### src/rtl/entropy_bus_driver_if.sv
`default_nettype none
// ============================================================================
// Module      : entropy_bus_driver_if
// Description : Loader-side sample handshake plus the held entropy bus and
//               its status outputs, bundled for the entropy bus driver.
// Revision    : 1.0 - initial release
// ============================================================================
interface entropy_bus_driver_if #(
    parameter int FIFO_DEPTH = 8
);
    localparam int CW = $clog2(FIFO_DEPTH) + 1;

    logic          sample_valid;
    logic [15:0]   sample_data;
    logic          sample_ready;
    logic          enable;
    logic [15:0]   external_entropy_out;
    logic          entropy_update;
    logic          src_is_lfsr;
    logic [CW-1:0] fifo_count;
    logic [15:0]   underrun_count;

    // Loader / consumer side
    modport master (
        output sample_valid, sample_data, enable,
        input  sample_ready, external_entropy_out, entropy_update,
               src_is_lfsr, fifo_count, underrun_count
    );

    // Driver side
    modport slave (
        input  sample_valid, sample_data, enable,
        output sample_ready, external_entropy_out, entropy_update,
               src_is_lfsr, fifo_count, underrun_count
    );
endinterface
`default_nettype wire

### src/rtl/entropy_bus_driver.sv
`default_nettype none
// ============================================================================
// Module      : entropy_bus_driver
// Description : Buffers loader samples in a FIFO and presents them on a held
//               16-bit entropy bus, refreshed every HOLD_CYCLES cycles. An
//               empty FIFO is covered by a 16-bit Fibonacci LFSR, and each
//               substitution is counted in a saturating underrun counter.
// Revision    : 1.0 - initial release
// ============================================================================
module entropy_bus_driver #(
    parameter int          FIFO_DEPTH  = 8,
    parameter int          HOLD_CYCLES = 4,
    parameter logic [15:0] LFSR_SEED   = 16'hACE1
) (
    input  logic                clk,
    input  logic                rst,
    entropy_bus_driver_if.slave bus
);
    localparam int AW = (FIFO_DEPTH > 1) ? $clog2(FIFO_DEPTH) : 1;
    localparam int CW = $clog2(FIFO_DEPTH) + 1;
    localparam int HW = (HOLD_CYCLES > 1) ? $clog2(HOLD_CYCLES) : 1;

    localparam logic [HW-1:0] c_HOLD_RELOAD = HW'(HOLD_CYCLES - 1);
    localparam logic [CW-1:0] c_DEPTH       = CW'(FIFO_DEPTH);
    // An all-zero seed would lock the LFSR at zero forever
    localparam logic [15:0]   c_SEED        = (LFSR_SEED == 16'h0000) ? 16'h0001 : LFSR_SEED;

    localparam logic [0:0] S_IDLE = 1'b0;
    localparam logic [0:0] S_HOLD = 1'b1;

    logic [15:0]   mem [FIFO_DEPTH];
    logic [AW-1:0] wptr_q, rptr_q;
    logic [CW-1:0] count_q, count_d;
    logic [0:0]    state_q, state_d;
    logic [HW-1:0] hold_q, hold_d;
    logic [15:0]   bus_q, bus_d;
    logic          upd_q, upd_d;
    logic          src_q, src_d;
    logic [15:0]   under_q, under_d;
    logic [15:0]   lfsr_q, lfsr_d;

    logic w_ready, w_push, w_load, w_pop, w_fb;

    // Ready is taken from the registered count only; a full FIFO cannot
    // accept even when a pop happens in the same cycle.
    assign w_ready = (count_q < c_DEPTH);
    assign w_push  = bus.sample_valid && w_ready;
    assign w_load  = bus.enable && ((state_q == S_IDLE) || (hold_q == '0));
    assign w_pop   = w_load && (count_q != '0);
    assign w_fb    = lfsr_q[15] ^ lfsr_q[13] ^ lfsr_q[12] ^ lfsr_q[10];

    // Next-state logic for the hold FSM, bus value, LFSR and counters
    always_comb begin
        state_d = state_q;
        hold_d  = hold_q;
        bus_d   = bus_q;
        upd_d   = 1'b0;
        src_d   = src_q;
        under_d = under_q;
        lfsr_d  = lfsr_q;
        count_d = count_q;

        if (!bus.enable) begin
            state_d = S_IDLE;
        end else if (w_load) begin
            state_d = S_HOLD;
            hold_d  = c_HOLD_RELOAD;
            upd_d   = 1'b1;
            if (w_pop) begin
                bus_d = mem[rptr_q];
                src_d = 1'b0;
            end else begin
                bus_d  = lfsr_q;
                src_d  = 1'b1;
                lfsr_d = {lfsr_q[14:0], w_fb};
                if (under_q != 16'hFFFF) begin
                    under_d = under_q + 16'd1;
                end
            end
        end else begin
            hold_d = hold_q - HW'(1);
        end

        if (w_push && !w_pop) begin
            count_d = count_q + CW'(1);
        end else if (!w_push && w_pop) begin
            count_d = count_q - CW'(1);
        end
    end

    // Sample storage; contents are meaningless until written, so no reset
    always_ff @(posedge clk) begin
        if (w_push) begin
            mem[wptr_q] <= bus.sample_data;
        end
    end

    // State registers with asynchronous reset
    always_ff @(posedge clk or posedge rst) begin
        if (rst) begin
            state_q <= S_IDLE;
            hold_q  <= '0;
            wptr_q  <= '0;
            rptr_q  <= '0;
            count_q <= '0;
            bus_q   <= '0;
            upd_q   <= 1'b0;
            src_q   <= 1'b0;
            under_q <= '0;
            lfsr_q  <= c_SEED;
        end else begin
            state_q <= state_d;
            hold_q  <= hold_d;
            count_q <= count_d;
            bus_q   <= bus_d;
            upd_q   <= upd_d;
            src_q   <= src_d;
            under_q <= under_d;
            lfsr_q  <= lfsr_d;
            if (w_push) begin
                wptr_q <= (wptr_q == AW'(FIFO_DEPTH - 1)) ? '0 : wptr_q + AW'(1);
            end
            if (w_pop) begin
                rptr_q <= (rptr_q == AW'(FIFO_DEPTH - 1)) ? '0 : rptr_q + AW'(1);
            end
        end
    end

    assign bus.sample_ready         = w_ready;
    assign bus.external_entropy_out = bus_q;
    assign bus.entropy_update       = upd_q;
    assign bus.src_is_lfsr          = src_q;
    assign bus.fifo_count           = count_q;
    assign bus.underrun_count       = under_q;
endmodule
`default_nettype wire
### src/flat_wrapper.sv
// flat-port wrapper written by rule: the top's interface ports become plain ports
module entropy_bus_driver_flat 
#(
    parameter int          FIFO_DEPTH  = 8,
    parameter int          HOLD_CYCLES = 4,
    parameter logic [15:0] LFSR_SEED   = 16'hACE1
)
  (clk, rst, bus_sample_valid, bus_sample_data, bus_enable, bus_sample_ready, bus_external_entropy_out, bus_entropy_update, bus_src_is_lfsr, bus_fifo_count, bus_underrun_count);
  entropy_bus_driver_if #(.FIFO_DEPTH(FIFO_DEPTH)) bus_i ();
  input  logic clk;
  input  logic rst;
  input wire logic [$bits(bus_i.sample_valid)-1:0] bus_sample_valid;
  input wire logic [$bits(bus_i.sample_data)-1:0] bus_sample_data;
  input wire logic [$bits(bus_i.enable)-1:0] bus_enable;
  output wire logic [$bits(bus_i.sample_ready)-1:0] bus_sample_ready;
  output wire logic [$bits(bus_i.external_entropy_out)-1:0] bus_external_entropy_out;
  output wire logic [$bits(bus_i.entropy_update)-1:0] bus_entropy_update;
  output wire logic [$bits(bus_i.src_is_lfsr)-1:0] bus_src_is_lfsr;
  output wire logic [$bits(bus_i.fifo_count)-1:0] bus_fifo_count;
  output wire logic [$bits(bus_i.underrun_count)-1:0] bus_underrun_count;
  assign bus_i.sample_valid = bus_sample_valid;
  assign bus_i.sample_data = bus_sample_data;
  assign bus_i.enable = bus_enable;
  assign bus_sample_ready = bus_i.sample_ready;
  assign bus_external_entropy_out = bus_i.external_entropy_out;
  assign bus_entropy_update = bus_i.entropy_update;
  assign bus_src_is_lfsr = bus_i.src_is_lfsr;
  assign bus_fifo_count = bus_i.fifo_count;
  assign bus_underrun_count = bus_i.underrun_count;
  entropy_bus_driver #(.FIFO_DEPTH(FIFO_DEPTH), .HOLD_CYCLES(HOLD_CYCLES), .LFSR_SEED(LFSR_SEED)) u_core (.clk(clk), .rst(rst), .bus(bus_i));
endmodule
### config.mk
export PLATFORM = asap7
export DESIGN_NAME = entropy_bus_driver_flat
export DESIGN_NICKNAME = d
export VERILOG_FILES = /design/src/rtl/entropy_bus_driver_if.sv /design/src/rtl/entropy_bus_driver.sv /design/src/flat_wrapper.sv
export SDC_FILE = /design/constraint.sdc
export NUM_CORES = 1
export LEC_CHECK = 0
export BUFFER_PORTS_ARGS = -buffer_cell BUFx2_ASAP7_75t_R
export CAP_MARGIN = 30
export CORE_MARGIN = 1.2
export CORE_UTILIZATION = 45
export CORNER = WC
export CTS_CLUSTER_DIAMETER = 30
export DETAILED_ROUTE_END_ITERATION = 8
export MAX_ROUTING_LAYER = M5
export PLACE_DENSITY = 0.71
export SYNTH_ARGS = -nofsm -noshare
export SYNTH_HDL_FRONTEND = slang
export SYNTH_SLANG_ARGS = --single-unit
export TNS_END_PERCENT = 1
### constraint.sdc
# times in ps, capacitances in fF
create_clock -name clk -period 460 [get_ports clk]
set_input_delay 92 -clock clk [delete_from_list [all_inputs] [get_ports clk]]
set_output_delay 92 -clock clk [all_outputs]
set_load 1 [all_outputs]
==> results of run 1 <==
## cell usage in the layout (no fill, tap or decap), types with 3 or more instances in the layout
cell / n
DFFHQNx1: 128
NOR2x1: 120
AO21x1: 117
INVx1: 110
NAND2x1: 85
BUFx2: 84
OA211x2: 64
DFFASRHQNx1: 63
TIEHIx1: 63
OA21x2: 40
AOI21x1: 32
AND2x2: 21
OR4x1: 21
BUFx10: 16
OR3x1: 12
XNOR2x2: 12
OAI21x1: 7
BUFx6f: 6
BUFx3: 6
XNOR2x1: 5
AND5x1: 4
BUFx24: 4
BUFx5: 4
OR2x2: 3
AND3x1: 3
XOR2x2: 3
INVx3: 3
## cell families (layout without fill, tap and decap cells)
logic type / Yosys count / count (layout) / synth area share
AOI/OAI and AO/OA: 261 / 261 / 0.211
xor gates and xnor gates: 20 / 20 / 0.0262
adders and majority gates: 1 / 1 / 0.00163
buffers and inverters: 163 / 244 / 0.0693
DFF: 191 / 191 / 0.489
other: 1 / 63 / 0.000349
and+or+nand+nor: 279 / 279 / 0.202
## per-layer routing
layer | vias up | track usage
M7 | - | -
M1 | 3191 | -
M2 | 4359 | 0.182
M6 | 0 | -
M5 | 0 | 0.0157
M3 | 307 | 0.148
M4 | 34 | 0.0170
## through the flow
step | std cells | utilization | setup TNS, ps
2_1_floorplan | 978 | - | -29.8
3_3_place_gp | 1147 | 0.495 | 0
3_5_place_dp | 1147 | 0.495 | 0
4_1_cts | 1181 | 0.523 | 0
5_1_grt | 1181 | 0.523 | 0
6_report | 1181 | 0.523 | 0
## state kept, by name, indices dropped and copies added, names as in the netlist
name	count
u_core.bus.fifo_count	4
u_core.mem	128
u_core.bus.external_entropy_out	16
u_core.state_q	1
u_core.lfsr_q	16
u_core.rptr_q	3
u_core.hold_q	2
u_core.bus.src_is_lfsr	1
u_core.bus.entropy_update	1
u_core.bus.underrun_count	16
u_core.wptr_q	3
## report_power, final
group / switching [mW] / total (mW) / internal (mW)
sequential: 0.0905 / 0.679 / 0.588
clock: 0.155 / 0.357 / 0.202
combinational: 0.230 / 0.522 / 0.292
total: 0.475 / 1.56 / 1.08
## worst paths after layout
check,endpoint,slack [ps]
worst min register to register,u_core.lfsr_q[14],83
worst max-delay path,u_core.bus.underrun_count[1],23
worst max register to register,u_core.bus.underrun_count[1],23
max in group asynchronous,u_core.lfsr_q[15],289
min in group asynchronous,u_core.bus.underrun_count[15],16
worst min-delay path,u_core.state_q,12
## critical path, cell delays in order (launching register included)
cell and delay [ps]:
DFFASRHQNx1 89, AO21x1 48, BUFx2 46, AND3x4 63
OAI21x1 47, BUFx2 54, OAI21x1 20, OA21x2 33
## cell type report
| class | instances | area (µm²) | area share |
|---|---|---|---|
| Multi-Input combinational cell | 561 | 55.4 | 0.387 |
| Tie cell | 63 | 2.76 | 0.0192 |
| Tap cell | 122 | 3.56 | 0.0248 |
| Clock inverter | 11 | 2.25 | 0.0157 |
| Sequential cell | 191 | 61.2 | 0.427 |
| Timing Repair Buffer | 100 | 7.99 | 0.0558 |
| Clock buffer | 21 | 5.12 | 0.0357 |
| Inverter | 112 | 4.94 | 0.0345 |
==> flow_summary.yaml, run 1 <==
clock_network:
  cts_inserted_buffers: 17
  insertion_delay_ps: 127
  clkTransAtPathRegs_ps: 30
  post_cts_resized: 0
  htree_levels: 4
  cts_tree: "done"
  cts_setup_buffers: 0
  ctsHoldBuffers: 2
  cts-root-buf: "BUFx4"
  clk_path_buf_depth: 2
  clock-sinks: 191
synthesis:
  syn_area_um2: 125
  synth_common_cells: "DFFHQNx1, NOR2x1, AO21x1"
  synth_cell_type_count: 33
  ys_seq_elements: 191
  netlist.area_leader.share: 0.298
  async_reset_ff_frac: 0.330
  synth_ff_type: "DFFHQNx1"
  netlist_instances: 916
  post-synth-top-area-cell: "DFFHQNx1"
  synth_area_leaders: "DFFHQNx1, DFFASRHQNx1, NOR2x1, AO21x1, NAND2x1"
  ys.warnings.count: 1
  synth.avg_cell_area_um2: 0.137
  yosysMostFrequentCell: "DFFHQNx1"
  ys_seq_area_frac: 0.489
power_and_ir_drop:
  p_leak_nw: 1610
  totalPowerFinal_mw: 1.56
  p_per_area_nw_per_um2: 10900
  ir_worst_vdd_uv: 4430
worst_setup_path:
  required_ps: 553
  criticalPathCategory: "reg2reg"
  crit_fanout: 17
  worstPathArrival_ps: 529
  ff2ff_path_depth: 7
  startpoint_type: "flip-flop"
  reg2reg_from: "u_core.hold_q[0]"
  cp-startpoint: "u_core.hold_q[0]"
  setup.worst_path.end_class: "flip-flop"
timing:
  max_freq_mhz: 2290
  period_needed_ps: 437
  finClkSkew_ps: 9.53
  min_period_over_period: 0.949
  finalSetupViolCount: 0
  finalMaxSlewViolations: 0
  finalHoldViolCount: 0
  tightest_slew_ps: 144
  finalWorstSetupSlack_ps: 23.3
  timing.hold.ws_ps: 11.6
  rsz0062_at_grt: "false"
  slew_headroom: 0.550
routing:
  vias: 7891
  wl_m2_um: 955
  wl_mm: 2.20
  drtAntennaViolNets: 0
  via_per_inst: 6.68
  wl_m3_mm: 1.05
  maxUsedRoutingLayer: "M5"
  drc: 0
  firstDrtPassIters: 4
  wl_per_cell_um: 1.86
  wl_m4_um: 150
  drt_iter0_markers: 236
die:
  coreArea_um2: 274
  die-height_um: 19.1
  num_rows: 61
  initial_core_util: 0.457
  io_pins: 59
  die_w_um: 19.1
  die_area_um2: 364
min_path:
  hold_depth: 2
  hp-start: "bus_enable"
  hold_class: "in2reg"
place:
  placed_area_um2: 136
  hpwl_mm: 1.46
  portBuffers: 58
  dp_slack_ps: 31.2
  gp_congestion: 0.556
finish:
  antenna_cells: 0
  fin_nets: 1067
  n_fill_cell: 1397
  area_growth_pct: 14.3
  drive_above_1_share: 0.269
  stdcell_area_um2: 143
outcome:
  status: "finished clean"
global_route:
  grt.total_usage: 0.0970
  grt_pass1_wl_mm: 3.56
  grt_pass1_vias: 7187
  grt_max_degree: 35
  grt_overflow: 0
flow_run:
  max_cap_violations: 0
Power figures use the tool's default switching activity.
==> inputs of run 2 (changes only) <==
Settings changed: PLACE_DENSITY 0.71 to 0.66.
==> run 2 against run 1 <==
Core utilization fell by 0.43 points. Largest cell class unchanged. Final area shrank 0.82%. Global-route usage rose by 0.20 points. Sequential power about the same. Clock power decreased by 6.7%. Largest power group unchanged. Combinational power increased by 1%. Critical path depth down 1. Hold slack improved by 0.90 ps. Die area stayed put. Total power down 1.3%.
==> flow_summary.yaml, run 2 (synthesized netlist as in run 1, its figures left out) <==
clock_network:
  cts_tree: "done"
  cts-root-buf: "BUFx4"
  clock-sinks: 191
  htree_levels: 4
  clk_path_buf_depth: 2
  insertion_delay_ps: 127
  cts_inserted_buffers: 17
  clkTransAtPathRegs_ps: 26
  post_cts_resized: 0
place:
  dp_slack_ps: 36.0
  portBuffers: 58
  hpwl_mm: 1.49
  gp_congestion: 0.562
timing:
  finalMaxSlewViolations: 0
  tightest_slew_ps: 213
  finalWorstSetupSlack_ps: 28.5
  min_period_over_period: 0.938
  finalHoldViolCount: 0
  finalSetupViolCount: 0
  max_freq_mhz: 2320
  finClkSkew_ps: 8.93
  period_needed_ps: 431
  slew_headroom: 0.333
  rsz0062_at_grt: "false"
  timing.hold.ws_ps: 12.5
routing:
  wl_m4_um: 114
  drc: 0
  vias: 7869
  wl_m2_mm: 1.06
  wl_m3_mm: 1.03
  drt_iter0_markers: 171
  drtAntennaViolNets: 0
  wl_mm: 2.24
  firstDrtPassIters: 4
  wl_per_cell_um: 1.89
  via_per_inst: 6.63
finish:
  drive_above_1_share: 0.273
  n_fill_cell: 1441
  layout_common_cells: "DFFHQNx1, NOR2x1, AO21x1"
  area_growth_pct: 13.4
  antenna_cells: 0
  fin_nets: 1072
  largest-register: "u_core.mem"
  final_common_cell: "DFFHQNx1"
  multi_input_area_um2: 55.4
  largest_reg_flops: 128
  final-seq-area_um2: 61.2
worst_setup_path:
  cp_slowest_stage_delay_ps: 89
  setup.worst_path.end_class: "flip-flop"
  criticalPathCategory: "reg2reg"
  startpoint_type: "flip-flop"
  required_ps: 563
  crit_chain: "BUFx2, NAND2x1, OR4x1, BUFx5, NAND2x1, OA21x2"
  worstPathArrival_ps: 535
  path_common_cell: "NAND2x1"
  crit_fanout: 22
  slowest_stage: "DFFASRHQNx1"
power_and_ir_drop:
  p_per_area_nw_per_um2: 10800
  ir_worst_vdd_uv: 3850
  p_leak_nw: 1610
global_route:
  grt_max_degree: 43
  grt_pass1_vias: 7244
  grt_overflow: 0
  grt_pass1_wl_mm: 3.61
  grt.total_usage: 0.0989
die:
  io_pins: 59
  initial_core_util: 0.457
  coreArea_um2: 274
  die_w_um: 19.1
  die_area_um2: 364
  die-height_um: 19.1
  num_rows: 61
flow_run:
  max_cap_violations: 0
outcome:
  status: "finished clean"
min_path:
  hold_class: "in2async"
==> run 2: cell count changes in the layout (fill, tap and decap cells not counted), sizes merged <==
cell,delta
CKINVDC,-5
BUF,+10
==> run 2: power breakdown <==
| group | switching (mW) | internal [mW] | total [mW] |
|---|---|---|---|
| clock | 0.138 | 0.194 | 0.333 |
| sequential | 0.0881 | 0.589 | 0.677 |
| combinational | 0.234 | 0.293 | 0.527 |
==> run 2: area by class of cell <==
cell class              count  area share
clock buffers              26      0.0377
flip-flops and latches    191       0.431
multi-input cells         561       0.390
clock inverters             6     0.00339
inverters                 112      0.0348
tie cells                  63      0.0194
repair buffers            105      0.0587
well taps                 122      0.0251
==> run 2: per-stage QoR <==
step                std cells  setup TNS [ps]   util  total power, mW  cell area (µm²)
floorplan                 978           -29.8      -             1.13              128
global placement         1152               0  0.497             1.21              136
detailed placement       1152               0  0.497             1.22              136
CTS                      1185               0  0.518             1.54              142
global route             1186               0  0.518             1.59              142
finish                   1186               0  0.518             1.54              142
==> run 2: metal layers <==
metal,track usage,part of all wire,vias up
M1,-,-,3200
M2,0.194,0.47,4379
M3,0.145,0.46,252
M4,0.0167,0.051,38
M5,0.0166,0.018,0
M6,-,0,0
M7,-,0,-
==> run 2: worst paths after layout <==
| kind | startpoint | end | slack (ps) | depth (start not counted) |
|---|---|---|---|---|
| min in group clk | bus_sample_data[9] | u_core.mem[0][9] | 13 | 2 |
| hold reg to reg | u_core.lfsr_q[6] | u_core.lfsr_q[6] | 82 | 1 |
| max in group asynchronous | rst | u_core.bus.fifo_count[3] | 293 | 3 |
| setup reg to reg | u_core.bus.fifo_count[3] | u_core.mem[5][5] | 29 | 6 |
| setup / recovery | u_core.bus.fifo_count[3] | u_core.mem[5][5] | 29 | 6 |
| hold / removal | rst | u_core.bus.src_is_lfsr | 13 | 2 |
==> run 2: repair_timing <==
action / CTS / global route
setup endpoints to repair: 0 / 0
hold buffers: 1 / 1
endpoints found under the hold margin: 1 / 1
setup buffers: 0 / 0
==> run 2: critical path, delay by kind of cell, from the launching register on <==
| family | cells | cell delay [ps] |
|---|---|---|
| and+or+nand+nor | 3 | 155 |
| buffers and inverters | 2 | 122 |
| DFF | 1 | 89 |
| AOI/OAI and AO/OA | 1 | 35 |
==> inputs of run 3 (changes only) <==
Settings changed: ABC_AREA set to 1, CORE_MARGIN 1.2 to unset.
==> run 3 against run 2 <==
Flip-flop and latch count unchanged. Critical path type unchanged. Largest cell class unchanged. Core utilization about the same. Global-route usage up 1.2 points. Clock power down 2%. Hold slack worse by 2.8 ps. Die area down 3.5%. Final cell count down 0.25%. Register-to-register slack worse by 12 ps.
==> flow_summary.yaml, run 3 <==
outcome:
  status: "finished clean"
synthesis:
  synth.avg_cell_area_um2: 0.138
  netlist_instances: 916
  syn_area_um2: 126
  synth_cell_type_count: 34
  yosysMostFrequentCell: "AO21x1"
  synth_area_leaders: "DFFHQNx1, DFFASRHQNx1, AO21x1, NOR2x1, OA21x2"
  ys_seq_area_frac: 0.485
  synth_ff_type: "DFFHQNx1"
  post-synth-top-area-cell: "DFFHQNx1"
  synth_common_cells: "AO21x1, DFFHQNx1, NOR2x1"
  ys.warnings.count: 1
  ys_seq_elements: 191
  netlist.area_leader.share: 0.296
  async_reset_ff_frac: 0.330
power_and_ir_drop:
  p_per_area_nw_per_um2: 13900
  totalPowerFinal_mw: 1.98
  p_leak_nw: 1490
  ir_worst_vdd_uv: 6120
worst_setup_path:
  startpoint_type: "flip-flop"
  ff2ff_path_depth: 7
  required_ps: 554
  criticalPathCategory: "reg2reg"
  reg2reg_slack_ps: 16
  worstPathArrival_ps: 537
  setup.worst_path.end_class: "flip-flop"
  crit_fanout: 23
  r2r-end: "u_core.bus.external_entropy_out[5]"
  cp-endpoint: "u_core.bus.external_entropy_out[5]"
  cp-startpoint: "u_core.rptr_q[0]"
  reg2reg_from: "u_core.rptr_q[0]"
routing:
  wl_mm: 2.41
  firstDrtPassIters: 3
  via_per_inst: 6.87
  drtAntennaViolNets: 0
  drc: 0
  drt_iter0_markers: 168
  vias: 8123
  wl_per_cell_um: 2.04
place:
  gp_congestion: 0.576
  portBuffers: 58
  post-place-cells: 1149
  hpwl_mm: 1.60
finish:
  stdcell_count: 1183
  area_growth_pct: 12.9
  largest-register: "u_core.mem"
  antenna_cells: 0
  final_util: 0.518
  largest_reg_flops: 128
  final-seq-area_um2: 61.2
  multi_input_area_um2: 56.6
  fin_nets: 1069
  final_common_cell: "AO21x1"
  n_fill_cell: 1476
  layout_common_cells: "AO21x1, DFFHQNx1, NOR2x1"
  drive_above_1_share: 0.266
die:
  die-height_um: 18.7
  coreArea_um2: 275
  initial_core_util: 0.459
  die_w_um: 18.7
  die_area_um2: 351
  io_pins: 59
  num_rows: 61
clock_network:
  htree_levels: 4
  insertion_delay_ps: 129
  clk_path_buf_depth: 2
  cts-root-buf: "BUFx4"
  cts_tree: "done"
  clock-sinks: 191
  cts_inserted_buffers: 17
  clkTransAtPathRegs_ps: 29
global_route:
  grt_overflow: 0
  grt_pass1_wl_mm: 3.77
  grt_max_degree: 48
  grt_pass1_vias: 7312
  grt.total_usage: 0.111
flow_run:
  max_cap_violations: 0
timing:
  timing.hold.ws_ps: 9.73
  finalSetupTns_ps: 0
  rsz0062_at_grt: "false"
  finalHoldViolCount: 0
  max_freq_mhz: 2250
  min_period_over_period: 0.964
  tightest_slew_ps: 230
  finalMaxSlewViolations: 0
  finalSetupViolCount: 0
  period_needed_ps: 444
  finClkSkew_ps: 9.05
  slew_headroom: 0.282
min_path:
  hold_class: "in2reg"
==> run 3: changes by cell type after synthesis, moves of 7 or more <==
cell,change
INVx1,-21
OR4x1,-20
OR3x1,-7
NAND2x1,-8
AND3x1,+15
OA211x2,-34
XOR2x2,+15
AO21x1,+62
NOR2x1,-21
AOI21x1,-8
OA21x2,+36
AND2x2,-16
OAI21x1,+19
XNOR2x2,-10
==> run 3: timing repair <==
action,4_1_cts,5_1_grt
setup buffers,0,0
hold buffers,2,0
endpoints found under the setup margin,0,1
gates resized for setup,0,1
endpoints found under the hold margin,2,0
==> run 3: worst min path at each step <==
stage                                  from                      endpoint  slack, ps  depth (start not counted)
3_5_place_dp   u_core.bus.underrun_count[8]  u_core.bus.underrun_count[8]         84                          1
3_3_place_gp   u_core.bus.underrun_count[8]  u_core.bus.underrun_count[8]         82                          1
5_1_grt                  bus_sample_data[8]              u_core.mem[5][8]          4                          2
4_1_cts                 bus_sample_data[14]             u_core.mem[1][14]         10                          2
2_1_floorplan  u_core.bus.underrun_count[8]  u_core.bus.underrun_count[8]         79                          1
6_report                 bus_sample_data[8]              u_core.mem[5][8]         10                          2
==> run 3: cells by family after synthesis <==
family | after synthesis | share of synthesized area
fa+ha+maj | 1 | 0.00162
simple gates | 220 | 0.161
xor+xnor | 20 | 0.0254
compound gates | 336 | 0.261
flops | 191 | 0.485
other cells | 1 | 0.000347
buf+inv | 147 | 0.0659
==> run 3: report_power, final <==
group	internal, mW	switching [mW]	leakage, nW
sequential	0.704	0.111	548
combinational	0.449	0.385	825
clock	0.181	0.146	114
==> run 3: layer usage <==
layer / track usage / wire, µm / share of wire / up-vias
M7: - / 0 / 0 / -
M6: - / 0 / 0 / 0
M5: 0.0192 / 44 / 0.018 / 0
M4: 0.0282 / 219 / 0.091 / 53
M3: 0.162 / 1120 / 0.46 / 366
M2: 0.210 / 1030 / 0.43 / 4496
M1: - / - / - / 3208
==> run 3: metrics by stage <==
stage	worst slack, ps	instance area [µm²]
floorplan	-37.0	129
global placement	12.0	137
detailed placement	9.41	137
CTS	9.53	142
global route	1.44	142
finish	16.4	142
==> run 3: layout make-up <==
class                           count  area share
Tie cell                           63      0.0193
Clock inverter                      9     0.00583
Sequential cell                   191       0.430
Inverter                           96      0.0305
Timing Repair Buffer              102      0.0583
Clock buffer                       23      0.0340
Tap cell                          122      0.0250
Multi-Input combinational cell    577       0.397
==> run 3: worst max-delay path, stage by stage, from the launching register on <==
cell	delay, ps
DFFASRHQNx1	106
BUFx6f	53
NOR2x1	22
INVx1	41
BUFx6f	52
OA21x2	41
OA211x2	66
OAI21x1	22
